===== src/rtl/fifo_wr_arbiter.sv =====
// -----------------------------------------------------------------------------
// fifo_wr_arbiter
//
// Round-robin scheduler that shares the single write port of a FIFO among
// NREQ producers.  One producer at a time holds a grant for a burst of at most
// MAX_BURST beats.  The granted producer's request and data are forwarded to
// the FIFO, and the FIFO full flag stalls the burst without using up beats.
//
// Ports
//   clk         rising-edge clock, same domain as the FIFO write port
//   reset       asynchronous, active-high reset
//   req         per-producer write request, held until acked
//   req_data    producer data, slice i = req_data[i*WIDTH +: WIDTH]
//   fifo_full   FIFO full flag (backpressure)
//   ack         one-hot beat-accepted strobe to the granted producer
//   fifo_wr_rq  write request to the FIFO
//   fifo_wdata  write data to the FIFO (0 while idle)
//   grant       registered one-hot grant
//   grant_id    registered index of the granted producer
//   busy        high while a burst grant is held
// -----------------------------------------------------------------------------
module fifo_wr_arbiter #(
  parameter int WIDTH     = 4,
  parameter int NREQ      = 4,
  parameter int MAX_BURST = 4
) (
  input  logic                    clk,
  input  logic                    reset,
  input  logic [NREQ-1:0]         req,
  input  logic [NREQ*WIDTH-1:0]   req_data,
  input  logic                    fifo_full,
  output logic [NREQ-1:0]         ack,
  output logic                    fifo_wr_rq,
  output logic [WIDTH-1:0]        fifo_wdata,
  output logic [NREQ-1:0]         grant,
  output logic [$clog2(NREQ)-1:0] grant_id,
  output logic                    busy
);

  localparam int ID_W  = $clog2(NREQ);
  localparam int CNT_W = $clog2(MAX_BURST) + 1;

  typedef enum logic [0:0] {
    ST_IDLE  = 1'b0,
    ST_BURST = 1'b1
  } state_t;

  // Round-robin search: lowest offset from 'start' (modulo NREQ) wins.
  // Returns {found, index}.  Index arithmetic wraps naturally because NREQ
  // is a power of two.
  function automatic logic [ID_W:0] find_winner(input logic [NREQ-1:0] r,
                                                input logic [ID_W-1:0] start);
    logic [ID_W:0]   res;
    logic [ID_W-1:0] idx;
    res = {1'b0, {ID_W{1'b0}}};
    for (int k = NREQ - 1; k >= 0; k--) begin
      idx = start + ID_W'(k);
      if (r[idx]) begin
        res = {1'b1, idx};
      end
    end
    return res;
  endfunction

  // One-hot vector with only bit 'idx' set.
  function automatic logic [NREQ-1:0] to_onehot(input logic [ID_W-1:0] idx);
    logic [NREQ-1:0] v;
    v      = {NREQ{1'b0}};
    v[idx] = 1'b1;
    return v;
  endfunction

  state_t            state_r;
  logic [NREQ-1:0]   grant_r;
  logic [ID_W-1:0]   grant_id_r;
  logic [ID_W-1:0]   ptr_r;
  logic [CNT_W-1:0]  cnt_r;

  logic              busy_s;
  logic              cur_req_s;
  logic              beat_s;
  logic              last_beat_s;
  logic              release_s;
  logic [ID_W-1:0]   next_ptr_s;
  logic [ID_W-1:0]   srch_start_s;
  logic [ID_W:0]     win_s;
  logic [WIDTH-1:0]  wdata_s;

  // Beat / release decode and winner search, all from registered state so the
  // write port never depends on anything the FIFO has not already seen.
  always_comb begin
    busy_s       = (state_r == ST_BURST);
    cur_req_s    = 1'b0;
    beat_s       = 1'b0;
    last_beat_s  = 1'b0;
    release_s    = 1'b0;
    next_ptr_s   = grant_id_r + ID_W'(1);
    srch_start_s = ptr_r;
    wdata_s      = {WIDTH{1'b0}};
    if (busy_s) begin
      cur_req_s    = req[grant_id_r];
      // A full FIFO stalls the beat; stalled cycles do not advance cnt.
      beat_s       = cur_req_s & ~fifo_full;
      last_beat_s  = (cnt_r == CNT_W'(MAX_BURST - 1));
      release_s    = ~cur_req_s | (beat_s & last_beat_s);
      // After a release the old owner is searched last.
      srch_start_s = next_ptr_s;
      wdata_s      = req_data[int'(grant_id_r)*WIDTH +: WIDTH];
    end else begin
      srch_start_s = ptr_r;
    end
    win_s = find_winner(req, srch_start_s);
  end

  // Grant state machine: IDLE waits for any request, BURST streams beats and
  // hands the grant straight to the next winner on release.
  always_ff @(posedge clk or posedge reset) begin
    if (reset) begin
      state_r    <= ST_IDLE;
      grant_r    <= {NREQ{1'b0}};
      grant_id_r <= {ID_W{1'b0}};
      ptr_r      <= {ID_W{1'b0}};
      cnt_r      <= {CNT_W{1'b0}};
    end else begin
      case (state_r)
        ST_IDLE: begin
          if (win_s[ID_W]) begin
            state_r    <= ST_BURST;
            grant_r    <= to_onehot(win_s[ID_W-1:0]);
            grant_id_r <= win_s[ID_W-1:0];
            cnt_r      <= {CNT_W{1'b0}};
          end else begin
            state_r    <= ST_IDLE;
          end
        end
        ST_BURST: begin
          if (release_s) begin
            ptr_r <= next_ptr_s;
            cnt_r <= {CNT_W{1'b0}};
            if (win_s[ID_W]) begin
              // Back-to-back handoff keeps one beat per cycle.
              grant_r    <= to_onehot(win_s[ID_W-1:0]);
              grant_id_r <= win_s[ID_W-1:0];
            end else begin
              state_r    <= ST_IDLE;
              grant_r    <= {NREQ{1'b0}};
              grant_id_r <= {ID_W{1'b0}};
            end
          end else if (beat_s) begin
            cnt_r <= cnt_r + CNT_W'(1);
          end else begin
            cnt_r <= cnt_r;
          end
        end
        default: begin
          state_r    <= ST_IDLE;
          grant_r    <= {NREQ{1'b0}};
          grant_id_r <= {ID_W{1'b0}};
          cnt_r      <= {CNT_W{1'b0}};
        end
      endcase
    end
  end

  // Write side is combinational from registered grant so it drops the
  // instant reset clears the state.
  assign fifo_wr_rq = beat_s;
  assign ack        = grant_r & {NREQ{beat_s}};
  assign fifo_wdata = wdata_s;
  assign grant      = grant_r;
  assign grant_id   = grant_id_r;
  assign busy       = busy_s;

endmodule


===== config.mk =====
export PLATFORM = asap7
export DESIGN_NAME = fifo_wr_arbiter
export DESIGN_NICKNAME = d
export VERILOG_FILES = /design/src/rtl/fifo_wr_arbiter.sv
export SDC_FILE = /design/constraint.sdc
export NUM_CORES = 1
export LEC_CHECK = 0
export ABC_AREA = 1
export BUFFER_PORTS_ARGS = -buffer_cell BUFx2_ASAP7_75t_R
export CAP_MARGIN = 10
export CORE_AREA = 0.5 0.5 7.9 8.1
export CORNER = TC
export DETAILED_ROUTE_END_ITERATION = 6
export DIE_AREA = 0 0 8.4 8.6
export SKIP_CTS_REPAIR_TIMING = 1
export SLEW_MARGIN = 40
export SYNTH_ARGS = -nofsm -noshare
export SYNTH_HDL_FRONTEND = slang
export SYNTH_SLANG_ARGS = --single-unit

===== constraint.sdc =====
# times in ps, capacitances in fF
create_clock -name clk -period 810 [get_ports clk]
set_input_delay 40.5 -clock clk [delete_from_list [all_inputs] [get_ports clk]]
set_output_delay 40.5 -clock clk [all_outputs]
set_load 3 [all_outputs]

==> results.tsv, run 1 <==
metric	value	unit
Post-Syn Instances	178	
Setup Skew	3.34	ps
Tot GR Track Use	7.15	%
Horiz. Die Dim	8.40	µm
wire per inst	1.43	µm
Seq cells post-synth	12	
clock latency on the worst-skew pair	41	ps
Worst EP arrival	487	ps
RSZ-0062 raised after global routing	false	
die area	72.2	µm²
root buffer cell	BUFx2	
CTS tree	done	
Simple-Gate Fraction of Synth Area	32.7	%
Final ANT Viol Nets	0	
clock-pin slew on the worst setup and hold paths	24	ps
Compound-Gate Fraction of Synth Area	33.4	%
Num CTS Buffers	3	
Netlist cell types	26	
synthesis-to-layout area growth	22.3	%
Peak Freq	2230	MHz
largest net degree at the start of global routing	16	
final worst slack	362	ps
maximum buffer depth of the clock tree	2	
DR pass1 iterations	2	
Post-Place Worst Slack	363	ps
post-route minimum period	448	ps
Ys Warns	1	
number of global-route vias before repair	1493	
fillers	318	
Post-Route WL	401	µm
Overflow after GRT	0	
Hold Fails Final Rpt	0	
DPL Wire Length	336	µm
Syn Std Cell Area	20.9	µm²
Placement Rows	28	
Worst Path Required	849	ps
Starting Density	37.6	%
Synth Area per Inst	0.117	µm²
gpl congestion	0.496	
Final #Nets	249	
xor-xnor portion of the synthesized cell area	2.31	%
HP Class	primary input to asynchronous set/reset pin	
Setup Total Neg Slack	0	ps
largest family of logic cells by synthesized area	compound AO/OA/AOI/OAI gates	
Tcrit/Tclk final	55.3	%
worst flop-to-flop path endpoint	grant[3]	
# setup viols final	0	
wire length of the first global-routing pass	654	µm
Worst Setup SP	busy	
actual slew at the worst max-slew pin	127	ps
Ports	39	
Max-Cap Viols	0	
sequential-to-total area share from yosys stat	21.8	%
final slew viol count	0	
clk sinks	12	
DRC Markers	0	
Via density	5.73	
Die H	8.60	µm
vias	1611	
worst r2r src	busy	
Relative slew margins	60.4	%
initial drt markers	26	
Worst R2R Path Depth	11	
crit-path max FO	11	
CTS H-tree lvls	1	
status	completed	
R2R Setup Slk	362	ps
port buffer count	38	
adder-cell area share of the yosys netlist	0	%
CP Capture Type	flop	
end of the critical path	grant[3]	
kind of critical path	flop to flop	
Core Box Area	55.5	µm²
element type at the critical path start	flop	
Inserted Diodes	0	
layout cell share with drive strength beyond 1	35.6	%
flip-flops by register name (all words and copies together), names as in the netlist:
| signal | count |
|---|---|
| grant_id | 2 |
| grant | 4 |
| cnt_r | 3 |
| busy | 1 |
| ptr_r | 2 |
per-layer routing:
metal	track usage (%)	routed length, µm	up-vias
M1	-	-	661
M2	16.8	160	871
M3	14.4	200	60
M4	1.60	28	19
M5	1.81	12	0
M6	0	0	0
M7	0	0	-
cells by family after synthesis:
family / after synthesis
xor gates and xnor gates: 3
buffers and inverters: 34
DFF: 12
other: 1
AOI/OAI and AO/OA: 62
and+or+nand+nor: 66
layout make-up:
class                      instances  area [µm²]  share of cell area (%)
clock buffer                       4       0.394                    1.54
inverter                          28        1.37                    5.37
multi-input combinational        131        14.3                    55.9
sequential                        12        4.55                    17.8
tap                               56        1.63                    6.40
tie                               12       0.525                    2.06
timing repair buffer              38        2.77                    10.9
cell usage in the layout, fill, tap and decap left out:
| master | Yosys | final |
|---|---|---|
| BUFx2 | 3 | 41 |
| OAI21x1 | 26 | 26 |
| INVx1 | 25 | 25 |
| AOI21x1 | 20 | 20 |
| NAND2x1 | 17 | 17 |
| NOR2x1 | 12 | 12 |
| OR2x2 | 12 | 12 |
| DFFASRHQNx1 | 12 | 12 |
| TIEHIx1 | 1 | 12 |
| AND2x2 | 6 | 6 |
| AO21x1 | 6 | 6 |
| OA21x2 | 6 | 6 |
| NOR2x2 | 5 | 5 |
| NOR3x1 | 4 | 4 |
| NAND3x1 | 4 | 4 |
| AO32x1 | 4 | 4 |
| NAND2x2 | 3 | 3 |
| XNOR2x2 | 2 | 2 |
| AND3x1 | 2 | 2 |
| INVx8 | 1 | 1 |
| INVx3 | 1 | 1 |
| XOR2x2 | 1 | 1 |
| INVx2 | 1 | 1 |
| OR3x1 | 1 | 1 |
| BUFx8 | 0 | 1 |
synth_stat cells (all sizes together):
| cell type | n | area share [%] |
|---|---|---|
| AND2 | 6 | 2.5 |
| NAND3 | 4 | 3.1 |
| XOR2 | 1 | 0.77 |
| AND3 | 2 | 0.84 |
| NOR3 | 4 | 3.1 |
| XNOR2 | 2 | 1.5 |
| OR2 | 12 | 5.0 |
| AO21 | 6 | 2.5 |
| OA21 | 6 | 2.9 |
| TIEHI | 1 | 0.21 |
| NAND2 | 20 | 9.2 |
| NOR2 | 17 | 8.5 |
| OAI21 | 26 | 15 |
| INV | 28 | 6.6 |
| OR3 | 1 | 0.42 |
| DFFASRHQN | 12 | 22 |
| BUF | 6 | 3.0 |
| AO32 | 4 | 2.2 |
| AOI21 | 20 | 11 |
metrics by stage:
stage	area (µm²)	hold WS, ps	utilization (%)	instances
4_1_cts	25.5	18.4	46.0	281
3_3_place_gp	25.1	56.7	45.2	277
3_5_place_dp	25.1	56.9	45.2	277
5_1_grt	25.5	18.6	46.0	281
6_report	25.5	18.8	46.0	281
2_1_floorplan	21.3	44.1	-	189
how the worst min path moves through the flow:
stage	start	end	slack [ps]
5_1_grt	reset	grant[0]	19
6_report	reset	grant[1]	19
4_1_cts	reset	grant[1]	18
3_3_place_gp	cnt_r[2]	cnt_r[2]	57
3_5_place_dp	cnt_r[2]	cnt_r[2]	57
2_1_floorplan	reset	busy	44
critical path, cell delays in order, from the launching register on:
cell         delay [ps]
DFFASRHQNx1         114
NOR2x1               90
INVx3                31
NAND2x2              28
OAI21x1              35
NOR2x2               23
INVx2                19
NOR2x2               19
NAND2x2              18
OAI21x1              28
NAND2x1              25
OAI21x1              13
Power of run 1 is left out: the tool's default activity adds up to more than one toggle a clock period on the data nets, which glitch-free logic cannot reach.
==> run 2: changes to the inputs <==
==> constraint.sdc (replaced) <==
# times in ps, capacitances in fF
create_clock -name clk -period 400 [get_ports clk]
set_input_delay 20 -clock clk [delete_from_list [all_inputs] [get_ports clk]]
set_output_delay 20 -clock clk [all_outputs]
set_load 3 [all_outputs]
==> run 2 against run 1 <==
Design area increased by 2.2%. Register-to-register slack got worse by 330 ps. Count of clock-buffer cells in the layout unchanged. Core utilization increased by 1.0 points. Maximum frequency increased by 23%. Via count increased by 2.1%. Non-clock buffer count increased by 6. Setup slack got worse by 330 ps. Clock skew increased by 0.21 ps. Largest cell class unchanged. Final cell count increased by 2.1%. Worst hold slack got worse by 7.0 ps. Sequential share of layout area decreased by 0.39 points.
==> results.tsv, run 2 (synthesis gave the netlist of run 1 again) <==
metric	value	unit	change
DPL Wire Length	347	µm	was 336 µm
commonest non-fill, non-tap cell in the layout	BUFx2		unchanged
Num CTS Buffers	3		unchanged
gpl congestion	0.528		was 0.496
CP max stage delay	71	ps	was 114 ps
clk sinks	12		unchanged
Relative slew margins	67.3	%	was 60.4%
Worst EP arrival	402	ps	was 487 ps
synthesis-to-layout area growth	25.0	%	was 22.3%
root buffer cell	BUFx2		unchanged
kind of critical path	flop to flop		unchanged
crit-path max FO	10		was 11
GR peak layer	M2		unchanged
clock-pin slew on the worst setup and hold paths	26	ps	was 24 ps
DR pass1 iterations	2		unchanged
Setup Total Neg Slack	0	ps	unchanged
initial drt markers	7		was 26
most frequent cells in the layout	BUFx2 (42), OAI21x1 (26), INVx1 (25), AOI21x1 (20), NAND2x1 (17)		was BUFx2 (41), OAI21x1 (26), INVx1 (25), AOI21x1 (20), NAND2x1 (17)
layout cell share with drive strength beyond 1	37.2	%	was 35.6%
Setup Skew	3.55	ps	was 3.34 ps
status	completed		unchanged
Peak Freq	2750	MHz	was 2230 MHz
Hold Fails Final Rpt	0		unchanged
vias	1645		was 1611
CTS H-tree lvls	1		unchanged
DP Cell Count	282		was 277
Placement Rows	28		unchanged
Inserted Diodes	0		unchanged
M2 GRT Util	17.6	%	was 16.8%
clock latency on the worst-skew pair	42	ps	was 41 ps
post-layout util	47.0	%	was 46.0%
Starting Density	37.6	%	unchanged
Final #Nets	255		was 249
critical path's slowest cell	DFFASRHQNx1		unchanged
wire length of the first global-routing pass	693	µm	was 654 µm
element type at the critical path start	flop		unchanged
max reg flops	4		unchanged
Placement Cell Area	25.6	µm²	was 25.1 µm²
CP dominant cell by count	OAI21x1		unchanged
Post-Layout Inst Area	26.1	µm²	was 25.5 µm²
Ports	39		unchanged
Tot GR Track Use	7.36	%	was 7.15%
Die H	8.60	µm	unchanged
HP Class	primary input to asynchronous set/reset pin		unchanged
Via density	5.73		about the same
wire per inst	1.42	µm	was 1.43 µm
Horiz. Die Dim	8.40	µm	unchanged
Tcrit/Tclk final	90.8	%	was 55.3%
CTS tree	done		unchanged
Overflow after GRT	0		unchanged
RSZ-0062 raised after global routing	false		unchanged
number of global-route vias before repair	1572		was 1493
die area	72.2	µm²	unchanged
# setup viols final	0		unchanged
DRC Markers	0		unchanged
Post-Route WL	408	µm	was 401 µm
M4 usage	2.08	%	was 1.60%
actual slew at the worst max-slew pin	105	ps	was 127 ps
Final ANT Viol Nets	0		unchanged
Worst Path Required	438	ps	was 849 ps
maximum buffer depth of the clock tree	2		unchanged
Max-Cap Viols	0		unchanged
Core Box Area	55.5	µm²	unchanged
fillers	336		was 318
GR Util M3	14.5	%	was 14.4%
post-route minimum period	363	ps	was 448 ps
crit path cell chain	BUFx3, INVx8, NOR2x2, AOI21x1, OAI21x1, NAND2x2, NOR2x2, NAND2x2, OAI21x1, NAND2x1, OAI21x1		was NOR2x1, INVx3, NAND2x2, OAI21x1, NOR2x2, INVx2, NOR2x2, NAND2x2, OAI21x1, NAND2x1, OAI21x1
final std cells w/o fill	287		was 281
CP Capture Type	flop		unchanged
largest net degree at the start of global routing	14		was 16
port buffer count	38		unchanged
final slew viol count	0		unchanged
==> run 2: cell types whose count changed in the layout (fill, tap and decap cells not counted) <==
cell	delta
BUFx2	+1
BUFx6f	+1
BUFx3	+4
==> run 2: final cells by class <==
cell class | count | area, µm² | share of cell area, %
inverter | 28 | 1.37 | 5.25
clock buffer | 4 | 0.394 | 1.51
tie | 12 | 0.525 | 2.01
multi-input combinational | 131 | 14.3 | 54.7
tap | 56 | 1.63 | 6.26
sequential | 12 | 4.55 | 17.4
timing repair buffer | 44 | 3.34 | 12.8
==> run 2: worst paths after layout <==
kind	from	to	slack (ps)	depth (start not counted)
max	busy	grant[3]	37	11
min in group clk	fifo_full	cnt_r[0]	35	5
max in group asynchronous	reset	grant[3]	361	3
min	reset	cnt_r[0]	12	3
min reg2reg	cnt_r[2]	cnt_r[2]	55	1
max reg2reg	busy	grant[3]	37	11
==> run 2: stage by stage <==
step	hold WS (ps)	setup slack (ps)
after floorplan	23.6	70.3
after detailed placement	47.6	34.9
final	11.9	36.9
after global placement	47.5	33.8
after global routing	16.1	17.7
after CTS	-2.63	37.9
==> run 2: routing by layer <==
layer	up-vias	wire (µm)
M1	673	-
M4	23	33
M2	868	162
M7	-	0
M3	81	203
M6	0	0
M5	0	9
==> run 2: critical path, delay by kind of cell, from the launching register on <==
kind                   cells  cell delay, ps
AOI/OAI and AO/OA          4             119
and+or+nand+nor            5             108
DFF                        1              71
buffers and inverters      2              57
Power of run 2 is left out for the same reason.
==> run 3: changes to the inputs <==
--- a/config.mk
+++ b/config.mk
@@ -8,10 +8,11 @@
 export ABC_AREA = 1
 export BUFFER_PORTS_ARGS = -buffer_cell BUFx2_ASAP7_75t_R
 export CAP_MARGIN = 10
-export CORE_AREA = 0.5 0.5 7.9 8.1
+export CORE_AREA = 0.5 0.5 5.8 11.1
 export CORNER = TC
+export CTS_BUF_LIST = BUFx16f_ASAP7_75t_R
 export DETAILED_ROUTE_END_ITERATION = 6
-export DIE_AREA = 0 0 8.4 8.6
+export DIE_AREA = 0 0 6.3 11.6
 export SKIP_CTS_REPAIR_TIMING = 1
 export SLEW_MARGIN = 40
 export SYNTH_ARGS = -nofsm -noshare
==> run 3 against run 2 <==
Via count increased by 1.2%. Final cell count grew 7.3%. First-iteration DRC count shrank 29%. Clock skew down 2.7 ps. Global-route usage decreased by 0.14 points. Highest routed layer unchanged.
==> results.tsv, run 3 (synthesis gave the netlist of run 1 again) <==
metric	value	unit	change
root buffer cell	BUFx16f		was BUFx2
WHS	7.40	ps	was 11.9 ps
vias	1665		was 1645
CP max stage delay	66	ps	was 71 ps
# setup viols final	0		unchanged
DRC Markers	0		unchanged
worst r2r src	busy		unchanged
clock latency on the worst-skew pair	34	ps	was 42 ps
Worst EP arrival	389	ps	was 402 ps
CP top delay family	compound AO/OA/AOI/OAI gates		unchanged
DPL Wire Length	356	µm	was 347 µm
Max-Cap Viols	0		unchanged
Num CTS Buffers	3		unchanged
Overflow after GRT	0		unchanged
Worst Path Required	429	ps	was 438 ps
Inserted Diodes	0		unchanged
Tcrit/Tclk final	90.2	%	was 90.8%
Ports	39		unchanged
CP dominant cell by count	OAI21x1		unchanged
Setup Skew	0.838	ps	was 3.55 ps
Final ANT Viol Nets	0		unchanged
Horiz. Die Dim	6.30	µm	was 8.40 µm
Core Box Area	55.2	µm²	was 55.5 µm²
port buffer count	38		unchanged
maximum buffer depth of the clock tree	2		unchanged
element type at the critical path start	flop		unchanged
initial drt markers	5		was 7
number of global-route vias before repair	1576		was 1572
CP Capture Type	flop		unchanged
Buf/Inv on CP	2		unchanged
largest net degree at the start of global routing	13		was 14
status	completed		unchanged
wire per inst	1.31	µm	was 1.42 µm
critical path's slowest cell	DFFASRHQNx1		unchanged
CTS tree	done		unchanged
final std cells w/o fill	308		was 287
final slew viol count	0		unchanged
max reg flops	4		unchanged
post-route minimum period	361	ps	was 363 ps
fillers	342		was 336
die area	73.1	µm²	was 72.2 µm²
clock-pin slew on the worst setup and hold paths	8	ps	was 26 ps
Final #Nets	255		unchanged
Tot GR Track Use	7.22	%	was 7.36%
synthesis-to-layout area growth	30.6	%	was 25.0%
HP Class	primary input to asynchronous set/reset pin		unchanged
crit path cell chain	BUFx3, INVx8, NOR2x2, AOI21x1, OAI21x1, NAND2x2, NOR2x2, NAND2x2, OAI21x1, NAND2x1, OAI21x1		unchanged
CTS H-tree lvls	1		unchanged
Hold Fails Final Rpt	0		unchanged
DP Cell Count	305		was 282
worst flop-to-flop path endpoint	grant[0]		was grant[3]
clk sinks	12		unchanged
most frequent cells in the layout	BUFx2 (38), OAI21x1 (26), INVx1 (25), AOI21x1 (20), NAND2x1 (17)		was BUFx2 (42), OAI21x1 (26), INVx1 (25), AOI21x1 (20), NAND2x1 (17)
Placement Rows	39		was 28
DR pass1 iterations	4		was 2
Peak Freq	2770	MHz	was 2750 MHz
Setup Total Neg Slack	0	ps	unchanged
actual slew at the worst max-slew pin	98.2	ps	was 105 ps
Via density	5.41		was 5.73
commonest non-fill, non-tap cell in the layout	BUFx2		unchanged
R2R Setup Slk	39	ps	was 37 ps
WP depth	11		unchanged
Worst R2R Path Depth	11		unchanged
end of the critical path	grant[0]		was grant[3]
Worst Setup SP	busy		unchanged
Die H	11.6	µm	was 8.60 µm
crit-path max FO	10		unchanged
Post-Route WL	405	µm	was 408 µm
Starting Density	37.8	%	was 37.6%
wire length of the first global-routing pass	709	µm	was 693 µm
layout cell share with drive strength beyond 1	37.0	%	was 37.2%
gpl congestion	0.513		was 0.528
Relative slew margins	69.3	%	was 67.3%
kind of critical path	flop to flop		unchanged
RSZ-0062 raised after global routing	false		unchanged
## run 3: changes by cell type in the layout (fill, tap and decap cells not counted), sizes merged
cell	delta
BUF	-1
## run 3: worst min path at each step
stage	slack, ps	from	endpoint	cells after the start
global route	11	reset	grant[1]	2
CTS	10	reset	grant[1]	2
floorplan	24	reset	busy	1
finish	7	reset	grant[3]	2
detailed placement	48	reset	grant[1]	2
global placement	48	reset	cnt_r[0]	2
## run 3: per-stage QoR
stage | area (µm²) | setup WS [ps] | utilization, %
final | 27.3 | 39.4 | 49.4
after global routing | 27.3 | 21.7 | 49.4
after CTS | 27.3 | 41.9 | 49.4
after detailed placement | 26.3 | 39.4 | 47.7
after global placement | 26.3 | 43.4 | 47.7
after floorplan | 21.3 | 70.3 | -
## run 3: area by class of cell
cell class	instances	area [µm²]	share of cell area [%]
timing repair buffer	44	3.30	12.1
clock buffer	3	0.962	3.53
multi-input combinational	131	14.3	52.4
tap	78	2.27	8.35
tie	12	0.525	1.93
inverter	28	1.37	5.03
sequential	12	4.55	16.7
## run 3: metal layers
metal | GRT usage, % | wire [µm] | vias to the layer above
M6 | 0 | 0 | 0
M7 | 0 | 0 | -
M2 | 16.4 | 152 | 896
M1 | - | - | 672
M3 | 15.0 | 214 | 67
M5 | 1.85 | 18 | 0
M4 | 1.68 | 19 | 30
Power of run 3 is left out for the same reason.
